[src/rtl/legv8_pkg.sv]
// Shared LEGv8 instruction constants: kind codes, 11-bit opcodes and format prefixes.
// The control decoder imports the same values, so encode and decode stay in lockstep.
package legv8_pkg;

    typedef enum logic [3:0] {
        KIND_LDUR = 4'd0,
        KIND_STUR = 4'd1,
        KIND_CBZ  = 4'd2,
        KIND_ADD  = 4'd3,
        KIND_SUB  = 4'd4,
        KIND_AND  = 4'd5,
        KIND_ORR  = 4'd6,
        KIND_LSL  = 4'd7,
        KIND_LSR  = 4'd8,
        KIND_B    = 4'd9
    } kind_e;

    typedef enum logic [1:0] {
        ST_IDLE,
        ST_RUN,
        ST_FULL,
        ST_ERR
    } state_e;

    localparam logic [10:0] OP_LDUR = 11'b11111000010;
    localparam logic [10:0] OP_STUR = 11'b11111000000;
    localparam logic [10:0] OP_ADD  = 11'b10001011000;
    localparam logic [10:0] OP_SUB  = 11'b11001011000;
    localparam logic [10:0] OP_AND  = 11'b10001010000;
    localparam logic [10:0] OP_ORR  = 11'b10101010000;
    localparam logic [10:0] OP_LSL  = 11'b11010011011;
    localparam logic [10:0] OP_LSR  = 11'b11010011010;

    localparam logic [7:0] CB_PREFIX = 8'b10110100;
    localparam logic [5:0] B_PREFIX  = 6'b000101;

endpackage

[src/rtl/legv8_word_pack.sv]
// Combinational packer: maps an instruction kind plus fields to a 32-bit LEGv8 word,
// flagging unknown kinds and immediates that do not fit their format field.
module legv8_word_pack
    import legv8_pkg::*;
(
    input  logic [3:0]  kind,
    input  logic [4:0]  rd,
    input  logic [4:0]  rn,
    input  logic [4:0]  rm,
    input  logic [5:0]  shamt,
    input  logic [25:0] imm,
    output logic [31:0] word,
    output logic        bad
);

    logic d_fits;
    logic cb_fits;

    // An immediate fits an N-bit signed field when every bit above it copies its sign bit.
    assign d_fits  = (&imm[25:8])  || !(|imm[25:8]);
    assign cb_fits = (&imm[25:18]) || !(|imm[25:18]);

    always_comb begin
        // NOTE: every output gets a default before the case so no path leaves it unassigned (no latch).
        word = '0;
        bad  = 1'b0;
        case (kind)
            KIND_LDUR: begin
                word = {OP_LDUR, imm[8:0], 2'b00, rn, rd};
                bad  = !d_fits;
            end
            KIND_STUR: begin
                word = {OP_STUR, imm[8:0], 2'b00, rn, rd};
                bad  = !d_fits;
            end
            KIND_CBZ: begin
                word = {CB_PREFIX, imm[18:0], rd};
                bad  = !cb_fits;
            end
            KIND_ADD: word = {OP_ADD, rm, 6'd0, rn, rd};
            KIND_SUB: word = {OP_SUB, rm, 6'd0, rn, rd};
            KIND_AND: word = {OP_AND, rm, 6'd0, rn, rd};
            KIND_ORR: word = {OP_ORR, rm, 6'd0, rn, rd};
            KIND_LSL: word = {OP_LSL, 5'd0, shamt, rn, rd};
            KIND_LSR: word = {OP_LSR, 5'd0, shamt, rn, rd};
            KIND_B:   word = {B_PREFIX, imm};
            default:  bad  = 1'b1;
        endcase
    end

endmodule

[src/rtl/legv8_instr_encoder.sv]
// Program loader: accepts symbolic instructions over valid/ready, encodes them and writes
// one word per cycle to instruction memory at sequential byte addresses from a base.
module legv8_instr_encoder
    import legv8_pkg::*;
#(
    parameter int ADDR_W = 8,
    parameter int DEPTH  = 64
) (
    input  logic                       clk,
    input  logic                       rst_n,
    input  logic                       start,
    input  logic [ADDR_W-1:0]          base_addr,
    input  logic                       in_valid,
    output logic                       in_ready,
    input  logic [3:0]                 in_kind,
    input  logic [4:0]                 in_rd,
    input  logic [4:0]                 in_rn,
    input  logic [4:0]                 in_rm,
    input  logic [5:0]                 in_shamt,
    input  logic [25:0]                in_imm,
    output logic                       mem_we,
    output logic [ADDR_W-1:0]          mem_addr,
    output logic [31:0]                mem_wdata,
    output logic [$clog2(DEPTH+1)-1:0] count,
    output logic                       full,
    output logic                       err
);

    localparam int CNT_W = $clog2(DEPTH + 1);

    state_e            state;
    state_e            state_nxt;
    logic [ADDR_W-1:0] wr_ptr;
    logic [31:0]       word;
    logic              bad;
    logic              fire;

    legv8_word_pack u_pack (
        .kind  (in_kind),
        .rd    (in_rd),
        .rn    (in_rn),
        .rm    (in_rm),
        .shamt (in_shamt),
        .imm   (in_imm),
        .word  (word),
        .bad   (bad)
    );

    assign full     = (count == CNT_W'(DEPTH));
    assign in_ready = (state == ST_RUN) && !full;
    assign fire     = in_valid && in_ready;

    // start wins over a simultaneous handshake; that instruction is simply dropped.
    always_comb begin
        state_nxt = state;
        if (start) begin
            state_nxt = ST_RUN;
        end else if (fire) begin
            if (bad)
                state_nxt = ST_ERR;
            else if (count == CNT_W'(DEPTH - 1))
                state_nxt = ST_FULL;
        end
    end

    always_ff @(posedge clk) begin
        if (!rst_n)
            state <= ST_IDLE;
        else
            state <= state_nxt;
    end

    // Pointer and count advance on the handshake edge, so count already includes the
    // word being presented on mem_wdata and in_ready drops before DEPTH is exceeded.
    always_ff @(posedge clk) begin
        // NOTE: non-blocking assignments keep every register sampling pre-edge values.
        if (!rst_n) begin
            mem_we    <= 1'b0;
            mem_addr  <= '0;
            mem_wdata <= '0;
            count     <= '0;
            err       <= 1'b0;
            wr_ptr    <= '0;
        end else begin
            mem_we <= 1'b0;
            if (start) begin
                wr_ptr <= {base_addr[ADDR_W-1:2], 2'b00};
                count  <= '0;
                err    <= 1'b0;
            end else if (fire) begin
                if (bad) begin
                    err <= 1'b1;
                end else begin
                    mem_we    <= 1'b1;
                    mem_addr  <= wr_ptr;
                    mem_wdata <= word;
                    wr_ptr    <= wr_ptr + ADDR_W'(4);
                    count     <= count + CNT_W'(1);
                end
            end
        end
    end

endmodule

[config.mk]
export PLATFORM = ihp-sg13g2
export DESIGN_NAME = legv8_instr_encoder
export DESIGN_NICKNAME = d
export VERILOG_FILES = /design/src/rtl/legv8_pkg.sv /design/src/rtl/legv8_word_pack.sv /design/src/rtl/legv8_instr_encoder.sv
export SDC_FILE = /design/constraint.sdc
export NUM_CORES = 1
export LEC_CHECK = 0
export BUFFER_PORTS_ARGS = -buffer_cell sg13g2_buf_2
export CELL_PAD_IN_SITES_DETAIL_PLACEMENT = 0
export CELL_PAD_IN_SITES_GLOBAL_PLACEMENT = 1
export CORE_AREA = 20 20 145 148
export CTS_CLUSTER_SIZE = 5
export DETAILED_ROUTE_END_ITERATION = 6
export DIE_AREA = 0 0 165 168
export GPL_ROUTABILITY_DRIVEN = 1
export GPL_TIMING_DRIVEN = 0
export HOLD_SLACK_MARGIN = 0.06
export PLACE_DENSITY_LB_ADDON = 0.12
export SYNTH_ARGS = -nofsm -noshare
export SYNTH_HDL_FRONTEND = slang
export SYNTH_HIERARCHICAL = 1
export SYNTH_SLANG_ARGS = --single-unit
[constraint.sdc]
create_clock -name clk -period 3.2 [get_ports clk]
set_input_delay 0.64 -clock clk [delete_from_list [all_inputs] [get_ports clk]]
set_output_delay 0.64 -clock clk [all_outputs]
set_load 0.01 [all_outputs]
=== Word-level counts from Yosys, hierarchy flattened ===
Cells that the tools add are included.

* Memories kept: 0
* RAM bits: 0
* Output and inout port bits: 51
* Bits in read-only memories: 0
* Register bits: 59
* Word-level logic and storage cells: 65
* Latch bits: 0
* Bits of input ports: 63

* Equality and inequality tests: 13
* Add/sub/neg operators: 2
* Multiply operators: 0
* Bitwise logic cells: 4
* Div/mod/pow operators: 0
* Reductions and logical operators: 27
* Multiplexer cells: 10
* Shift operators: 0
* $lt $le $gt $ge: 0

{| class="wikitable"
|+ Operators by type and width
! kind !! number
|-
| $pmux W32 S10 || 1
|-
| $mux W8 || 3
|-
| $reduce_and A18 Y1 || 1
|-
| $reduce_or A18 Y1 || 1
|-
| $eq A4 B3 Y1 const B || 4
|-
| $reduce_and A2 Y1 || 5
|-
| $add A8 B3 Y8 const B || 1
|-
| $eq A4 B2 Y1 const B || 2
|-
| $eq A4 B4 Y1 const B || 2
|-
| $reduce_and A8 Y1 || 1
|-
| $reduce_or A8 Y1 || 1
|-
| $add A7 B1 Y7 const B || 1
|-
| $eq A7 B6 Y1 const B || 1
|-
| $eq A7 B7 Y1 const B || 1
|-
| $reduce_or A7 Y1 || 1
|-
| $logic_not A1 Y1 || 5
|-
| $eq A4 B1 Y1 const B || 1
|-
| $logic_not A4 Y1 || 1
|-
| $mux W2 || 2
|-
| $not A1 Y1 || 4
|-
| $reduce_bool A2 Y1 || 2
|-
| $reduce_or A2 Y1 || 2
|-
| $mux W1 || 3
|-
| $pmux W1 S3 || 1
|-
| other kinds (7) || 9
|}

=== Longest topological paths before layout ===
* Depth after elaboration: 8
* Depth in mapped cells: 13
* Gate-level depth less buffers: 10

=== By module ===
The synthesis kept the hierarchy.

{| class="wikitable"
|+ By module, submodules not included
! module !! seq. area each (µm²) !! area each (µm²) !! cells an instance !! times used
|-
| legv8_instr_encoder || 2694.4 || 4733.8 || 274 || 1
|-
| legv8_word_pack || 0.0 || 1359.9 || 141 || 1
|}

=== Worst setup path after synthesis ===
Ideal clock, no wire load.

* Path kind: in2reg
* Start point: input port in_imm[21]
* End point: register wr_ptr[4]
* Library setup time: 124 ps
* Stages: 10
* Path slack: 1285 ps
* Required time: 3076 ps
* Arrival time: 1791 ps
* Cell sequence: or4_1 -> o21ai_1 -> a21oi_1 -> nand2b_1 -> a221oi_1 -> nand2b_1 -> nor2_1 -> nand4_1 -> xor2_1 -> a21oi_1

* Longest elaborated chain between the ends: 7

{| class="wikitable"
|+ Ends and longest elaborated chain
! element !! RTL line !! RTL
|-
| from (decl) || legv8_instr_encoder.sv:20 || <nowiki>input logic [25:0] in_imm,</nowiki>
|-
| $reduce_or A18 Y1 or $reduce_or A8 Y1 (tied branches) || legv8_word_pack.sv:20, legv8_word_pack.sv:21 ||
|-
| $logic_not A1 Y1, on equally long branches || legv8_word_pack.sv:20, legv8_word_pack.sv:21 ||
|-
| $logic_or A1 B1 Y1, on equally long branches || legv8_word_pack.sv:20, legv8_word_pack.sv:21 ||
|-
| $logic_not A1 Y1, on equally long branches || legv8_word_pack.sv:30, legv8_word_pack.sv:34, legv8_word_pack.sv:38 ||
|-
| $pmux W1 S3 * || legv8_word_pack.sv:27 || <nowiki>case (kind)</nowiki>
|-
| via bad || legv8_instr_encoder.sv:35 || <nowiki>logic bad;</nowiki>
|-
| $ne A2 B2 Y1 (no source line) * || n/a ||
|-
| $reduce_and A2 Y1 (no source line) * || n/a ||
|-
| to (signal assigned) || legv8_instr_encoder.sv:87 || <nowiki>wr_ptr <= {base_addr[ADDR_W-1:2], 2'b00};</nowiki>
|-
| to (signal assigned) || legv8_instr_encoder.sv:97 || <nowiki>wr_ptr <= wr_ptr + ADDR_W'(4);</nowiki>
|-
| to (decl) || legv8_instr_encoder.sv:33 || <nowiki>logic [ADDR_W-1:0] wr_ptr;</nowiki>
|}

The timed path passes the listed nets; every way through them passes the cells marked *.
A chain may end at the register's enable or synchronous reset.

=== Final worst setup path ===
* Start point: input port in_kind[2]
* End point: register mem_wdata[27]

* Longest elaborated chain between the ends: 5

{| class="wikitable"
|+ Ends and longest elaborated chain
! element !! RTL line !! RTL
|-
| from (decl) || legv8_instr_encoder.sv:15 || <nowiki>input logic [3:0] in_kind,</nowiki>
|-
| $eq A4 B2 Y1 (tied with other cells) || legv8_word_pack.sv:27 ||
|-
| $reduce_or A7 Y1 (no source line) or $reduce_or A2 Y1 (tied branches) || n/a ||
|-
| $pmux W1 S3 * || legv8_word_pack.sv:27 ||
|-
| via bad || legv8_instr_encoder.sv:35 ||
|-
| $not A1 Y1 (no source line) * || n/a ||
|-
| $reduce_and A3 Y1 (no source line) * || n/a ||
|-
| to (signal assigned) || legv8_instr_encoder.sv:96 || <nowiki>mem_wdata <= word;</nowiki>
|-
| to (decl) || legv8_instr_encoder.sv:23 || <nowiki>output logic [31:0] mem_wdata,</nowiki>
|}

Marked as above.

==> flow_summary.ini <==
[outcome]
status = finished clean

[layout]
nets = 678
fillers = 994
fin_area_um2 = 7790
finalNonFillerCells = 614
utilization_pct = 50.1
layout-drive-gt1-share_pct = 22.5
multi_input_area_um2 = 2820
seq_area_um2 = 2690
area_growth_pct = 27.9
diodes = 0

[routing]
num_vias = 3472
drtIter0Drc = 148
drc = 0
viasPerCell = 5.65
wl_metal2_um = 9020
wl_metal3_um = 7130
ant_nets = 0
routedWlPerCell_um = 26.8
totalWireLength_um = 16500
wl_metal4_um = 328
firstDrtPassIters = 4

[timing]
fin_tns_setup_ns = 0
setup-violations-final = 0
post-route-period-util_pct = 89.5
layout_setup_ws_ns = 0.337
hold_viol_final = 0
worst_pin_slew_ns = 0.454
finClkSkew_ns = 0.0162
drv_fanout = 0
slew_violations = 0
worst_hold_slack_ns = 0.289
fin_crit_ns = 2.86
fmax_mhz = 349
slew_headroom_pct = 81.9
rsz0062_at_grt = no

[worst_setup_path]
crit_chain = buf_2, buf_8, buf_1, a21oi_1, o21ai_1, a21oi_1, nand2b_1, a221oi_1, nor2b_1, nand4_1, buf_4, buf_16, buf_1, buf_8, buf_1, nand3_1, o21ai_1
crit_type = in -> reg
required_ns = 3.31
crit_path_top_delay_cell = a221oi_1
rrSetupSlack_ns = 1.33
crit_path_frequent_cell = buf_1
reg2reg_depth = 12
max_stage_delay_ns = 0.38
crit_path_end_kind = flop
r2r-start = count[0]
path_buf_inv = 8
reg2reg_to = mem_wdata[27]
path_max_fanout = 8
cp.arrival_ns = 2.97
start_kind = primary input
crit_family = buffers and inverters

[placement]
dpl_cell_area_um2 = 7660
gp_congestion = 0.529
dp.cells = 604
post-dp-hpwl_um = 13800
dp_slack_ns = 0.0793
portBuffers = 106

[die]
std_cell_rows = 33
io_pins = 114
core_area_um2 = 15600
die_h_um = 168
well_tap_count = 0
start_util_pct = 39.1
die_x_um = 165
die_area_um2 = 27700

[run]
maxCapViolations = 0

[worst_hold_path]
hold_start = mem_wdata[10]
hold_class = reg -> reg
min_to = mem_wdata[10]
whs_path_depth = 2

[cts]
ctsResizeCount = 0
cts_made_buffers = 9
path_clk_slew_ns = 0.05
cts_num_sinks = 55
clock_latency_ns = 0.24
cts_setup_buffers = 0
hold_buffers = 0
root_buffer = buf_4
max-clock-path-buffers = 2
cts_tree = built
htreeDepth = 3

[yosys]
yosys.area_share.simple_pct = 27.4
syn_area_um2 = 6090
ys.flop_type = dfrbpq_1
synth_compound_area_share_pct = 16.0
synth_cell_types = 33
yosys.area.top_type = dfrbpq_1
ys_seq_elements = 55
syn_area_per_cell_um2 = 14.7
synth_top_area_share_pct = 44.2
synth_cells = 415
synth_xor_area_share_pct = 2.86
yosys_warnings = 4
yosysSeqAreaShare_pct = 44.2
synth_comb_area_leader = simple AND/OR/NAND/NOR gates
yosysMostFrequentCell = nand2_1
synth_mux_area_share_pct = 0
synth_area_leaders = dfrbpq_1 (44%), o21ai_1 (9.1%), nand2_1 (8.3%)
synth_commonest_cells = nand2_1 (70), o21ai_1 (61), dfrbpq_1 (55), nand3_1 (55)

[power]
power_mw = 1.35
power.density_nw_per_um2 = 173
ir_drop_v = 0.00332
p_leak_nw = 510

[global_route]
grt_max_degree = 9
grt_use_total_pct = 8.04
grt_pass1_wl_um = 24900
antenna_found_initial = 0
grt_overflow = 0
grt_pass1_vias = 3601
## worst reg2reg max path: stages, from the launching register on
cell and delay [ns]:
dfrbpq_1 0.24, nor3_2 0.11, nand3_1 0.09, buf_4 0.09, buf_1 0.14, nand4_1 0.10, buf_4 0.13, buf_16 0.08
buf_1 0.24, buf_8 0.15, buf_1 0.17, nand3_1 0.13, o21ai_1 0.06
## state kept, by name, indices dropped and copies added (netlist names)
name,count
count,7
err,1
mem_addr,6
mem_wdata,32
mem_we,1
state,2
wr_ptr,6
## power by group
part | internal (mW) | total, mW | switching (mW)
Clock | 0.105 | 0.258 | 0.153
Combinational | 0.0600 | 0.150 | 0.0897
Sequential | 0.938 | 0.943 | 0.00553
Total | 1.10 | 1.35 | 0.248
## cells in the final DEF, fill, tap and decap left out, types with 3 or more instances in the layout
cell / count
nor4_1: 3
xor2_1: 8
a22oi_1: 23
nand2_1: 70
inv_1: 21
dfrbpq_1: 55
xnor2_1: 4
tiehi: 55
buf_1: 42
nor3_1: 8
buf_4: 13
nand4_1: 12
a21oi_1: 13
nor2_1: 23
o21ai_1: 61
buf_2: 108
nand3_1: 55
and2_1: 7
nor2b_1: 3
nand2b_1: 3
buf_8: 10
## worst max-delay path by stage
stage	startpoint	end	slack, ns	depth (start not counted)
2_1_floorplan	in_imm[21]	wr_ptr[4]	1.29	10
3_3_place_gp	in_kind[2]	mem_wdata[24]	0.77	14
3_5_place_dp	in_kind[2]	mem_wdata[27]	0.08	17
4_1_cts	in_kind[2]	mem_wdata[27]	0.33	17
5_1_grt	in_kind[2]	mem_wdata[24]	0.07	17
6_report	in_kind[2]	mem_wdata[27]	0.34	17
## cell families after synthesis
logic type,after synthesis
flip-flops,55
AND/OR/NAND/NOR,194
AO/OA/AOI/OAI,101
XOR/XNOR,12
buffers and inverters,51
other,2
## final cells by class
class / count / share of cell area, %
Multi-Input combinational cell: 307 / 36.1
Sequential cell: 55 / 34.6
Timing Repair Buffer: 134 / 14.9
Buffer: 31 / 5.89
Tie cell: 57 / 5.31
Clock buffer: 9 / 1.68
Inverter: 20 / 1.40
Clock inverter: 1 / 0.0698
## metal layers
metal / GRT usage [%] / vias up / share of wire, %
Metal3: 12.7 / 64 / 43
Metal2: 20.1 / 1569 / 55
Metal5: 0 / - / 0
Metal4: 0 / 0 / 2.0
Metal1: - / 1839 / -
Power figures use the tool's default switching activity.
